--- src/rtl/memoria_pkg.sv ---
// Shared types and default sizing for the data-memory responder.
package memoria_pkg;

  localparam int unsigned DATA_W_DEF   = 8;
  localparam int unsigned ADDR_W_DEF   = 4;
  localparam int unsigned READ_LAT_DEF = 2;
  // Wide enough for the largest legal read latency (15)
  localparam int unsigned CNT_W        = 4;

  typedef enum logic [1:0] {
    IDLE = 2'd0,
    WAIT = 2'd1,
    RESP = 2'd2
  } state_t;

endpackage

--- src/rtl/memoria_array.sv ---
// Single-port storage: synchronous write, asynchronous read.
// MEM_ZERO_ON_RESET_EN adds an async clear of every word on i_rst_n low.
module memoria_array
  import memoria_pkg::*;
#(
  parameter int unsigned DATA_W = DATA_W_DEF,
  parameter int unsigned ADDR_W = ADDR_W_DEF
) (
  input  logic              i_clk,
`ifdef MEM_ZERO_ON_RESET_EN
  input  logic              i_rst_n,
`endif
  input  logic              i_wr_en,
  input  logic [ADDR_W-1:0] i_addr,
  input  logic [DATA_W-1:0] i_wr_data,
  output logic [DATA_W-1:0] o_rd_data
);

  localparam int unsigned DEPTH = 2 ** ADDR_W;

  logic [DATA_W-1:0] r_mem [DEPTH];

`ifdef MEM_ZERO_ON_RESET_EN
  always_ff @(posedge i_clk or negedge i_rst_n) begin
    if (!i_rst_n) begin
      for (int i = 0; i < DEPTH; i++) begin
        r_mem[i] <= '0;
      end
    end else if (i_wr_en) begin
      r_mem[i_addr] <= i_wr_data;
    end
  end
`else
  // No reset: contents survive reset pulses
  always_ff @(posedge i_clk) begin
    if (i_wr_en) begin
      r_mem[i_addr] <= i_wr_data;
    end
  end
`endif

  assign o_rd_data = r_mem[i_addr];

endmodule

--- src/rtl/memoria_dados_resp.sv ---
// Data-memory responder: serves one read or write at a time and signals completion with a one-cycle ack.
// Build option MEM_ZERO_ON_RESET_EN clears the storage array on reset.
module memoria_dados_resp
  import memoria_pkg::*;
#(
  parameter int unsigned DATA_W   = DATA_W_DEF,
  parameter int unsigned ADDR_W   = ADDR_W_DEF,
  parameter int unsigned READ_LAT = READ_LAT_DEF
) (
  input  logic              clock,
  input  logic              reset_n,
  input  logic              rd,
  input  logic              we,
  input  logic [ADDR_W-1:0] endMem,
  input  logic [DATA_W-1:0] dataInMem,
  output logic [DATA_W-1:0] dataOutMem,
  output logic              ack,
  output logic              busy,
  output logic              err
);

  state_t            r_state;
  logic [CNT_W-1:0]  r_cnt;
  logic [ADDR_W-1:0] r_addr;
  logic [DATA_W-1:0] r_dout;
  logic              r_ack;
  logic              r_busy;
  logic              r_err;

  logic              w_wr_en;
  logic [ADDR_W-1:0] w_addr;
  logic [DATA_W-1:0] w_rd_data;

  // Writes commit only on the accept edge; the latched address serves the read in WAIT
  assign w_wr_en = (r_state == IDLE) && we && !rd;
  assign w_addr  = (r_state == IDLE) ? endMem : r_addr;

  memoria_array #(
    .DATA_W (DATA_W),
    .ADDR_W (ADDR_W)
  ) u_array (
    .i_clk     (clock),
`ifdef MEM_ZERO_ON_RESET_EN
    .i_rst_n   (reset_n),
`endif
    .i_wr_en   (w_wr_en),
    .i_addr    (w_addr),
    .i_wr_data (dataInMem),
    .o_rd_data (w_rd_data)
  );

  always_ff @(posedge clock or negedge reset_n) begin
    if (!reset_n) begin
      r_state <= IDLE;
      r_cnt   <= '0;
      r_addr  <= '0;
      r_dout  <= '0;
      r_ack   <= 1'b0;
      r_busy  <= 1'b0;
      r_err   <= 1'b0;
    end else begin
      unique case (r_state)
        IDLE: begin
          r_ack <= 1'b0;
          r_err <= 1'b0;
          if (rd && we) begin
            r_err   <= 1'b1;
            r_ack   <= 1'b1;
            r_busy  <= 1'b1;
            r_state <= RESP;
          end else if (we) begin
            r_ack   <= 1'b1;
            r_busy  <= 1'b1;
            r_state <= RESP;
          end else if (rd) begin
            r_addr <= endMem;
            r_busy <= 1'b1;
            if (READ_LAT == 0) begin
              r_dout  <= w_rd_data;
              r_ack   <= 1'b1;
              r_state <= RESP;
            end else begin
              r_cnt   <= CNT_W'(READ_LAT - 1);
              r_state <= WAIT;
            end
          end else begin
            r_busy <= 1'b0;
          end
        end
        WAIT: begin
          // Data is sampled from the array as WAIT ends
          if (r_cnt == '0) begin
            r_dout  <= w_rd_data;
            r_ack   <= 1'b1;
            r_state <= RESP;
          end else begin
            r_cnt <= r_cnt - CNT_W'(1);
          end
        end
        RESP: begin
          r_ack   <= 1'b0;
          r_err   <= 1'b0;
          r_busy  <= 1'b0;
          r_state <= IDLE;
        end
        default: begin
          r_ack   <= 1'b0;
          r_err   <= 1'b0;
          r_busy  <= 1'b0;
          r_state <= IDLE;
        end
      endcase
    end
  end

  assign dataOutMem = r_dout;
  assign ack        = r_ack;
  assign busy       = r_busy;
  assign err        = r_err;

endmodule

--- config.mk ---
export PLATFORM = ihp-sg13g2
export DESIGN_NAME = memoria_dados_resp
export DESIGN_NICKNAME = d
export VERILOG_FILES = /design/src/rtl/memoria_pkg.sv /design/src/rtl/memoria_array.sv /design/src/rtl/memoria_dados_resp.sv
export SDC_FILE = /design/constraint.sdc
export NUM_CORES = 1
export LEC_CHECK = 0
export BUFFER_PORTS_ARGS = -buffer_cell sg13g2_buf_2
export CORE_ASPECT_RATIO = 0.9
export CORE_MARGIN = 22
export CORE_UTILIZATION = 35
export CTS_BUF_LIST = sg13g2_buf_8
export DETAILED_ROUTE_END_ITERATION = 6
export GPL_ROUTABILITY_DRIVEN = 0
export PLACE_DENSITY = 0.56
export SLEW_MARGIN = 20
export SYNTH_ARGS = -nofsm -noshare
export SYNTH_HDL_FRONTEND = slang
export SYNTH_SLANG_ARGS = --single-unit
--- constraint.sdc ---
create_clock -name clock -period 3.4 [get_ports clock]
set_input_delay 0.68 -clock clock [delete_from_list [all_inputs] [get_ports clock]]
set_output_delay 0.68 -clock clock [all_outputs]
set_load 0.02 [all_outputs]
==> summary.txt, run 1 <==
Cell taking the most area after synthesis: dfrbpq_1
Slew HR: 74.8%
Yosys reg bits: 149
Worst Hold Class: register to register
Worst IR Drop VDD: 4.84 mV
Kind of critical path: primary input to register
TritonCTS buffer count: 49
Hold Path Cell Cnt: 2
LEAKAGE: 1390 nW
Critical path's largest stage delay: 0.20 ns
Max Slew Vio Count: 0
Final setup TNS: 0 ns
Row count: 47
Clock Path Buffers: 3
Die width: 244 um
Post-Synthesis Cells: 540
Metal4 Wirelength: 298 um
Post-synth top cells: 149 x dfrbpq_1, 133 x mux2_1, 65 x a22oi_1
Ys Warns: 1
DIE HEIGHT: 224 um
Cell area after layout: 14,400 um^2
Layout fillers: 2,131
Max-fanout violation count: 1
Hold-fix buffers at CTS: 0
DP HPWL: 17.6 mm
Synth cell types: 30
Postcts setup bufs: 0
First-pass GRT wire length: 36.4 mm
Reg-to-reg slack, setup: 1.61 ns
Final number of hold-violating endpoints: 0
Worst skew pair latency: 0.31 ns
Tmin final: 1.89 ns
Failing checks: fanout limit
Port Buffer Count: 26
Ant. Diodes: 0
Startpoint types: primary input
DP Area: 13,200 um^2
DRT iter0 DRCs: 139
Setup Slack @ Placement: 1.17 ns
Yosys top cell area share: 58.2%
FF+latch area: 7300 um^2
Dominant synthesized flop cell: dfrbpq_1
Hold path endpoint: r_cnt[3]
Die area: 54,500 um^2
CP arrival: 2.06 ns
R2r endpoint: dataOutMem[2]
Multi-input gate area: 4410 um^2
Overflow after GRT: 0
Final Skew: 0.00575 ns
Outcome: finished, violations left
Cells taking the most area after synthesis: dfrbpq_1 58%, mux2_1 19%, a22oi_1 5.6%, a21oi_1 2.6%, buf_8 2.4%
RR Startpoint: r_state[1]
Reg2reg path depth: 9
Pwr per Cell Area: 452 nW/um^2
Wirelength, routed: 24.0 mm
Nets: 747
Critical path data required time: 3.57 ns
Metal3 WL: 12.7 mm
Crit. End Element: register
Worst hold path startpoint: r_cnt[3]
Largest net degree at the start of global routing: 17
Most frequent cell after synthesis: dfrbpq_1
Clock sink count: 149
Tapcells: 0
Crit path cell chain: buf_2, nor4_1, a21o_1, buf_1, buf_1, buf_1, a22oi_1, a21oi_1, nor4_2, o21ai_1
Vias in the first global route: 5,091
Starting Density: 35.5%
CP Max Fanout: 8
Setup crit start: endMem[0]
CTS tree: done
Post-cts resize count: 0
Detailed Routing Iterations Pass 1: 4
Antenna violations before repair: 0
GRT Util Overall: 5.98%
Clock-pin slew on the worst setup and hold paths: 0.02 ns
H-tree Lvls: 5
Core area: 35,400 um^2
Sequential share of the synthesized area: 58.2%
Design Power: 0.00652 W
Post-DR wirelength/cell: 32.4 um
I/O Pins: 27
Cell area after synthesis: 12,600 um^2
Worst Setup Slack, final: 1.51 ns
Post-detailed-route count of antenna-violating nets: 0
Via count: 4,513
DRT Metal2 WL: 10.9 mm
Max-capacitance violation count: 0
Fmax: 529 MHz
Syn Area/Cell: 23.2 um^2
RSZ-0062 raised after global routing: false
Final setup vio count: 0
Via density per instance: 6.10
Tcrit/Tclk final: 55.6%
DRC viols: 0
Layout cell share with drive strength beyond 1: 12.0%
CTS root buf: buf_8
Area Growth Syn to Fin: 15.0%
Crit path top cell by count: buf_1
Slowest-stage cell, CP: buf_1
Slew of the pin with the lowest slew margin: 0.633 ns
-- worst max-delay path by stage --
| stage | slack, ns | end | depth (start not counted) |
|---|---|---|---|
| after floorplan | 1.80 | u_array.r_mem[13][0] | 7 |
| after global placement | 1.20 | dataOutMem[2] | 10 |
| after detailed placement | 1.17 | dataOutMem[2] | 10 |
| after CTS | 1.50 | dataOutMem[2] | 10 |
| after global routing | 1.40 | dataOutMem[2] | 10 |
| final | 1.51 | dataOutMem[1] | 10 |
-- cells in the final DEF (no fill, tap or decap), types with 6 or more instances in the layout --
master and n:
o21ai_1 9, nor2b_1 11, nand3_1 6, dfrbpq_1 149, buf_2 26, buf_8 49
buf_1 45, nand2_1 13, nor2_1 13, nor4_2 8, a22oi_1 65, a21oi_1 36
inv_1 15, nand2b_1 13, mux2_1 133, tiehi 128
-- cells by family after synthesis --
logic type,synth area share (%)
mux,19.5
other cells,0.0578
simple gates,6.45
buf+inv,6.71
compound gates,9.09
flops,58.2
-- sequential cells by signal, indices dropped and copies added, names as in the netlist --
register	cells
r_addr	4
busy	1
dataOutMem	8
err	1
ack	1
u_array.r_mem	128
r_cnt	4
r_state	2
-- layer usage --
| metal | GRT usage [%] | part of all wire (%) | vias up |
|---|---|---|---|
| Metal2 | 12.3 | 46 | 2126 |
| Metal4 | 0.0632 | 1.2 | 0 |
| Metal3 | 11.6 | 53 | 55 |
| Metal5 | 0 | 0 | - |
| Metal1 | - | - | 2332 |
-- power breakdown --
group / switching [W] / internal [W] / total [W]
Sequential: 0.000268 / 0.00338 / 0.00365
Clock: 0.000559 / 0.00106 / 0.00162
Combinational: 0.000654 / 0.000595 / 0.00125
Total: 0.00148 / 0.00504 / 0.00652
-- critical path, delay by kind of cell --
| family | cells | cell delay (ns) |
|---|---|---|
| simple gates | 2 | 0.24 |
| buf+inv | 4 | 0.61 |
| compound gates | 4 | 0.52 |
-- stage by stage --
step / instances / hold WS [ns] / util (%)
2_1_floorplan: 667 / 0.259 / -
3_3_place_gp: 680 / 0.268 / 37.3
3_5_place_dp: 680 / 0.277 / 37.3
4_1_cts: 740 / 0.285 / 40.8
5_1_grt: 740 / 0.299 / 40.8
6_report: 740 / 0.281 / 40.8
-- final cells by class --
type                            count  share of cell area (%)
Inverter                            4                   0.151
Timing Repair Buffer               71                    3.90
Sequential cell                   149                    50.6
Clock inverter                     11                   0.415
Multi-Input combinational cell    328                    30.5
Tie cell                          128                    6.44
Clock buffer                       49                    8.01
Power figures use the tool's default switching activity.
==> inputs of run 2 (changes only) <==
ABC_AREA = 1   (was default)
PLACE_DENSITY = 0.57   (was 0.56)
clock period = 1.7 ns   (was 3.4 ns; I/O delays follow)
==> run 2 against run 1 <==
  * The flow still finishes with violations (fanout limit)
  * Synthesized area up 4.7%
  * Power up 110%
  * Clock-buffer cell count unchanged
  * Hold slack worse by 0.043 ns
  * Worst setup slack worse by 1.3 ns
  * Synthesized cell count up 57%
  * Final cell count up 50%
  * Core utilization up 2.0 points
  * Critical path depth down 1
==> summary.txt, run 2 <==
Outcome: finished, violations left (unchanged)
Failing checks: fanout limit (unchanged)
Tcrit/Tclk final: 90.4%
Post-Synthesis Cells: 846 (was 540)
Largest net degree at the start of global routing: 17 (unchanged)
Via density per instance: 5.19 (was 6.10)
Max-capacitance violation count: 0 (unchanged)
Post-DR wirelength/cell: 22.8 um (was 32.4 um)
Starting Density: 35.5% (about the same)
Syn Area/Cell: 15.5 um^2 (was 23.2 um^2)
Cells taking the most area after synthesis: dfrbpq_1 56%, nand2_1 13%, o21ai_1 9.7%, nor2b_1 8.0%, nor2_1 4.5% (was dfrbpq_1 58%, mux2_1 19%, a22oi_1 5.6%, a21oi_1 2.6%, buf_8 2.4%)
Tapcells: 0 (unchanged)
Kind of critical path: register to register (was primary input to register)
Slew HR: 88.4% (was 74.8%)
Clock-pin slew on the worst setup and hold paths: 0.03 ns (was 0.02 ns)
Hold-fix buffers at CTS: 0 (unchanged)
Tmin final: 1.54 ns
Die width: 248 um (was 244 um)
DRT iter0 DRCs: 143 (was 139)
Detailed Routing Iterations Pass 1: 4 (unchanged)
Nets: 1,114 (was 747)
Yosys top cell area share: 55.5% (was 58.2%)
Core area: 37,000 um^2 (was 35,400 um^2)
Setup Slack @ Placement: -0.0745 ns (was 1.17 ns)
Worst Hold Class: primary input to register (was register to register)
FF+latch area: 7300 um^2 (about the same)
Worst IR Drop VDD: 18.5 mV (was 4.84 mV)
I/O Pins: 27 (unchanged)
Worst Setup Slack, final: 0.164 ns (was 1.51 ns)
CP Max Fanout: 8 (unchanged)
Critical path data required time: 1.87 ns (was 3.57 ns)
Clock Path Buffers: 3 (unchanged)
Fin util: 42.8% (was 40.8%)
Final Skew: 0.00737 ns (was 0.00575 ns)
Final setup vio count: 0 (unchanged)
Dominant synthesized flop cell: dfrbpq_1 (unchanged)
Row count: 48 (was 47)
Layout cell share with drive strength beyond 1: 12.1% (was 12.0%)
Startpoint types: register (was primary input)
LEAKAGE: 1380 nW (was 1390 nW)
Sequential share of the synthesized area: 55.5% (was 58.2%)
H-tree Lvls: 5 (unchanged)
Port Buffer Count: 26 (unchanged)
Largest register FFs: 128 (unchanged)
Final number of hold-violating endpoints: 0 (unchanged)
Area Growth Syn to Fin: 20.4% (was 15.0%)
Leading cell type in the layout, fill and taps excluded: nand2_1 (was dfrbpq_1)
Layout fillers: 2,359 (was 2,131)
Pwr per Cell Area: 857 nW/um^2 (was 452 nW/um^2)
Ys Warns: 1 (unchanged)
Most frequent cell after synthesis: nand2_1 (was dfrbpq_1)
Post-detailed-route count of antenna-violating nets: 0 (unchanged)
First-pass GRT wire length: 38.9 mm (was 36.4 mm)
CTS tree: done (unchanged)
DIE HEIGHT: 228 um (was 224 um)
Overflow after GRT: 0 (unchanged)
Dpl cells: 1,045 (was 680)
Largest Register: u_array.r_mem (unchanged)
Max Slew Vio Count: 0 (unchanged)
Cell area after synthesis: 13,100 um^2 (was 12,600 um^2)
Vias in the first global route: 5,977 (was 5,091)
GRT Util Overall: 6.06% (was 5.98%)
Fmax: 651 MHz
Wirelength, routed: 25.2 mm (was 24.0 mm)
Commonest non-fill, non-tap cells in the layout: 234 x nand2_1, 147 x dfrbpq_1, 140 x o21ai_1 (was 149 x dfrbpq_1, 133 x mux2_1, 128 x tiehi)
Post-Layout Cell Count: 1,107 (was 740)
DP HPWL: 19.4 mm (was 17.6 mm)
Crit. End Element: register (unchanged)
TritonCTS buffer count: 49 (unchanged)
Clock sink count: 149 (unchanged)
Die area: 56,600 um^2 (was 54,500 um^2)
Ant. Diodes: 0 (unchanged)
CTS root buf: buf_8 (unchanged)
Post-synth top cells: 234 x nand2_1, 149 x dfrbpq_1, 140 x o21ai_1 (was 149 x dfrbpq_1, 133 x mux2_1, 65 x a22oi_1)
Synth cell types: 22 (was 30)
CP arrival: 1.70 ns (was 2.06 ns)
Cell taking the most area after synthesis: dfrbpq_1 (unchanged)
Yosys reg bits: 149 (unchanged)
Max-fanout violation count: 1 (unchanged)
Multi-input gate area: 5210 um^2 (was 4410 um^2)
DRC viols: 0 (unchanged)
Slew of the pin with the lowest slew margin: 0.290 ns (was 0.633 ns)
Worst skew pair latency: 0.31 ns (about the same)
Via count: 5,747 (was 4,513)
RSZ-0062 raised after global routing: false (unchanged)
Antenna violations before repair: 0 (unchanged)
[run 2: cell count changes after synthesis, moves of 65 or more]
cell / previous run / this run
nor2b_1: 11 / 116
nand2_1: 13 / 234
a22oi_1: 65 / 0
mux2_1: 133 / 2
nor2_1: 13 / 82
o21ai_1: 9 / 140
[run 2: path summary, 6_finish.rpt]
path,startpoint,endpoint,slack [ns],cells after the start
max in group asynchronous,reset_n,dataOutMem[2],1.09,2
min in group asynchronous,reset_n,r_addr[0],0.27,1
hold reg to reg,u_array.r_mem[1][0],u_array.r_mem[1][0],0.29,2
hold / removal,endMem[0],r_addr[0],0.24,3
setup reg to reg,r_state[1],u_array.r_mem[6][5],0.16,9
setup / recovery,r_state[1],u_array.r_mem[6][5],0.16,9
[run 2: metrics by stage]
| step | power [W] | setup TNS (ns) | instance area [um^2] | hold slack, ns |
|---|---|---|---|---|
| 6_report | 0.0136 | 0 | 15800 | 0.237 |
| 4_1_cts | 0.0136 | 0 | 15800 | 0.222 |
| 3_3_place_gp | 0.0103 | -0.214 | 14600 | 0.275 |
| 2_1_floorplan | 0.00927 | 0 | 14100 | 0.262 |
| 5_1_grt | 0.0143 | 0 | 15800 | 0.215 |
| 3_5_place_dp | 0.0104 | -0.152 | 14600 | 0.279 |
[run 2: logic make-up (layout without fill, tap and decap cells)]
| logic type | after synthesis | in the layout | synth area share (%) |
|---|---|---|---|
| DFF | 149 | 149 | 55.5 |
| and+or+nand+nor | 481 | 481 | 29.2 |
| buffers and inverters | 68 | 202 | 4.78 |
| AOI/OAI and AO/OA | 145 | 145 | 10.1 |
| muxes | 2 | 2 | 0.276 |
| other | 1 | 128 | 0.0552 |
[run 2: area by class of cell]
| class | count | area share, % |
|---|---|---|
| Clock buffer | 49 | 7.30 |
| Sequential cell | 149 | 46.1 |
| Clock inverter | 11 | 0.378 |
| Timing Repair Buffer | 117 | 6.52 |
| Multi-Input combinational cell | 628 | 32.9 |
| Tie cell | 128 | 5.87 |
| Inverter | 25 | 0.894 |
[run 2: layer usage]
layer | vias up | track usage (%) | wire length (um)
Metal4 | 0 | 0 | 162
Metal5 | - | 0 | 0
Metal3 | 32 | 10.9 | 12300
Metal2 | 2518 | 13.5 | 12800
Metal1 | 3197 | - | -
[run 2: power breakdown]
group | switching (W) | internal [W]
sequential | 0.000451 | 0.00658
clock | 0.00111 | 0.00213
combinational | 0.00190 | 0.00139
[run 2: critical path, stage by stage, from the launching register on]
cell and delay (ns):
dfrbpq_2 0.21, nor2_2 0.14, buf_1 0.15, nor2b_1 0.06, a21oi_2 0.12, inv_1 0.09
nor2_2 0.22, nand2_2 0.18, buf_4 0.14, o21ai_1 0.10
[run 2: repair_timing]
item                                    in CTS  in global routing
resized for setup                            0                  5
setup buffers                                0                  2
endpoints found under the setup margin       0                 15
==> inputs of run 3 (changes only) <==
ABC_AREA = 0   (was 1)
CAP_MARGIN = 20   (was default)
CORE_ASPECT_RATIO = default   (was 0.9)
PLACE_DENSITY = 0.58   (was 0.57)
==> run 3 against run 2 <==
  * The run still ends with fanout limit unresolved
  * Largest power group unchanged
  * Power decreased by 3.6%
  * Wire length decreased by 5.6%
  * Die area decreased by 3.7%
  * Clock skew increased by 0.0075 ns
  * Sequential share of layout area increased by 3.7 points
  * Worst setup slack improved by 0.047 ns
  * Fmax increased by 3.1%
  * Critical path depth decreased by 2
  * Via count decreased by 20%
  * Non-clock buffer count decreased by 21
  * Clock power about the same
==> summary.txt, run 3 (synthesis gave the netlist of run 1 again) <==
Outcome: finished, violations left (unchanged)
Failing checks: fanout limit (unchanged)
Final setup TNS: 0 ns (unchanged)
Slew of the pin with the lowest slew margin: 0.443 ns (was 0.290 ns)
Setup Slack @ Placement: 0.0850 ns (was -0.0745 ns)
Worst skew pair latency: 0.31 ns (about the same)
Row count: 49 (was 48)
Via density per instance: 6.05 (was 5.19)
DIE HEIGHT: 233 um (was 228 um)
LEAKAGE: 1350 nW (was 1380 nW)
Crit path cell chain: or2_2, mux2_1, buf_1, a22oi_1, a21oi_1, nor4_2, o21ai_1 (was nor2_2, buf_1, nor2b_1, a21oi_2, inv_1, nor2_2, nand2_2, buf_4, o21ai_1)
Layout fillers: 2,104 (was 2,359)
Crit. End Element: register (unchanged)
H-tree Lvls: 5 (unchanged)
Area Growth Syn to Fin: 16.7% (was 20.4%)
Postcts setup bufs: 0 (unchanged)
Nets: 772 (was 1,114)
Post-detailed-route count of antenna-violating nets: 0 (unchanged)
DP HPWL: 17.8 mm (was 19.4 mm)
Overflow after GRT: 0 (unchanged)
Worst IR Drop VDD: 12.6 mV (was 18.5 mV)
Combinational share of power: 19.2% (was 24.3%)
Worst Hold Class: primary input to register (unchanged)
Hold-fix buffers at CTS: 0 (unchanged)
Largest register FFs: 128 (unchanged)
Slew HR: 82.3% (was 88.4%)
Core area: 35,000 um^2 (was 37,000 um^2)
Post-cts resize count: 0 (unchanged)
Antenna violations before repair: 0 (unchanged)
Clock Path Buffers: 3 (unchanged)
Commonest non-fill, non-tap cells in the layout: 149 x dfrbpq_1, 133 x mux2_1, 128 x tiehi (was 234 x nand2_1, 147 x dfrbpq_1, 140 x o21ai_1)
Layout cell share with drive strength beyond 1: 13.6% (was 12.1%)
Final setup vio count: 0 (unchanged)
Worst Setup Slack, final: 0.211 ns (was 0.164 ns)
Largest Register: u_array.r_mem (unchanged)
Max-capacitance violation count: 0 (unchanged)
Fmax: 671 MHz (was 651 MHz)
Port Buffer Count: 26 (unchanged)
Post-DR wirelength/cell: 31.1 um (was 22.8 um)
Critical path data required time: 1.88 ns (was 1.87 ns)
RSZ-0062 raised after global routing: false (unchanged)
Critical path's largest stage delay: 0.25 ns (was 0.22 ns)
Fin util: 41.8% (was 42.8%)
FF+latch area: 7300 um^2 (about the same)
Wirelength, routed: 23.8 mm (was 25.2 mm)
GRT Util Overall: 6.00% (was 6.06%)
Pwr per Cell Area: 892 nW/um^2 (was 857 nW/um^2)
Max-fanout violation count: 1 (unchanged)
I/O Pins: 27 (unchanged)
Multi-input gate area: 4410 um^2 (was 5210 um^2)
Tcrit/Tclk final: 87.6% (was 90.4%)
Die area: 54,500 um^2 (was 56,600 um^2)
Final number of hold-violating endpoints: 0 (unchanged)
Tmin final: 1.49 ns (was 1.54 ns)
Detailed Routing Iterations Pass 1: 4 (unchanged)
Max Slew Vio Count: 0 (unchanged)
DRT iter0 DRCs: 159 (was 143)
Startpoint types: register (unchanged)
Crit path max-delay family: compound AO/OA/AOI/OAI gates (was simple AND/OR/NAND/NOR gates)
Vias in the first global route: 5,148 (was 5,977)
Tapcells: 0 (unchanged)
Slowest-stage cell, CP: mux2_1 (was nor2_2)
Leading cell type in the layout, fill and taps excluded: dfrbpq_1 (was nand2_1)
Clock sink count: 149 (unchanged)
Ant. Diodes: 0 (unchanged)
Internal: 0.0101 W (about the same)
DRT Metal2 WL: 12.0 mm (was 12.8 mm)
Switch share: 22.5% (was 25.6%)
Clk pwr share: 24.7% (was 23.9%)
Starting Density: 35.8% (was 35.5%)
Kind of critical path: register to register (unchanged)
CTS tree: done (unchanged)
First-pass GRT wire length: 36.6 mm (was 38.9 mm)
Via count: 4,626 (was 5,747)
Metal4 Wirelength: 406 um (was 162 um)
Sequential share of power: 56.0% (was 51.8%)
TritonCTS buffer count: 49 (unchanged)
Final Skew: 0.0149 ns (was 0.00737 ns)
P_sw: 0.00294 W (was 0.00347 W)
DRC viols: 0 (unchanged)
CTS root buf: buf_8 (unchanged)
Buf/Inv on CP: 1 (was 3)
Clock-pin slew on the worst setup and hold paths: 0.02 ns (was 0.03 ns)
CP Max Fanout: 8 (unchanged)
Largest net degree at the start of global routing: 17 (unchanged)
Die width: 233 um (was 248 um)
CP arrival: 1.67 ns (was 1.70 ns)
Metal3 WL: 11.3 mm (was 12.3 mm)
[run 3: changes by cell type in the layout (fill, tap and decap cells not counted), moves of 9 or more]
cell     previous run  this run
inv_1              33        15
buf_1              65        55
o21ai_1           140         9
nand2_2            18         0
a22oi_1             0        65
buf_4              11         2
nor2b_1           116        11
a21oi_1             2        36
mux2_1              2       133
nor2_1             82        13
nand2_1           234        13
[run 3: through the flow]
stage	cell area (um^2)	hold WS [ns]	total power (W)	instances
after floorplan	13500	0.259	0.00930	667
after CTS	14700	0.218	0.0131	765
after detailed placement	13400	0.278	0.00986	705
after global routing	14700	0.191	0.0136	765
final	14700	0.241	0.0131	765
after global placement	13400	0.271	0.00979	705
[run 3: layer usage]
metal,up-vias,part of all wire [%],global-route usage [%]
Metal5,-,0.13,0
Metal4,6,1.7,0
Metal3,76,48,10.5
Metal2,2157,51,13.9
Metal1,2387,-,-
[run 3: final timing paths]
check,startpoint,to,slack [ns],depth (start not counted)
min in group asynchronous,reset_n,err,0.27,1
worst min register to register,r_cnt[3],r_cnt[3],0.29,2
max in group asynchronous,reset_n,dataOutMem[3],1.03,2
worst min-delay path,rd,err,0.24,3
worst max-delay path,r_state[0],dataOutMem[6],0.21,7
worst max register to register,r_state[0],dataOutMem[6],0.21,7
[run 3: tightest hold or removal path, stage by stage]
cell and delay (ns):
buf_2 0.07, a22oi_1 0.06, nor2_1 0.04
[run 3: cell type report]
type	count	share of cell area (%)
Clock buffer	49	7.89
Clock inverter	11	0.409
Inverter	4	0.149
Multi-Input combinational cell	328	30.1
Sequential cell	149	49.8
Tie cell	128	6.34
Timing Repair Buffer	96	5.34
[run 3: power by group through the flow]
stage | Combinational, W | Sequential, W | Clock (W)
2_1_floorplan | 0.00210 | 0.00720 | 0
3_3_place_gp | 0.00243 | 0.00736 | 0
3_5_place_dp | 0.00248 | 0.00737 | 0
4_1_cts | 0.00251 | 0.00734 | 0.00326
5_1_grt | 0.00276 | 0.00745 | 0.00344
6_report | 0.00251 | 0.00732 | 0.00324
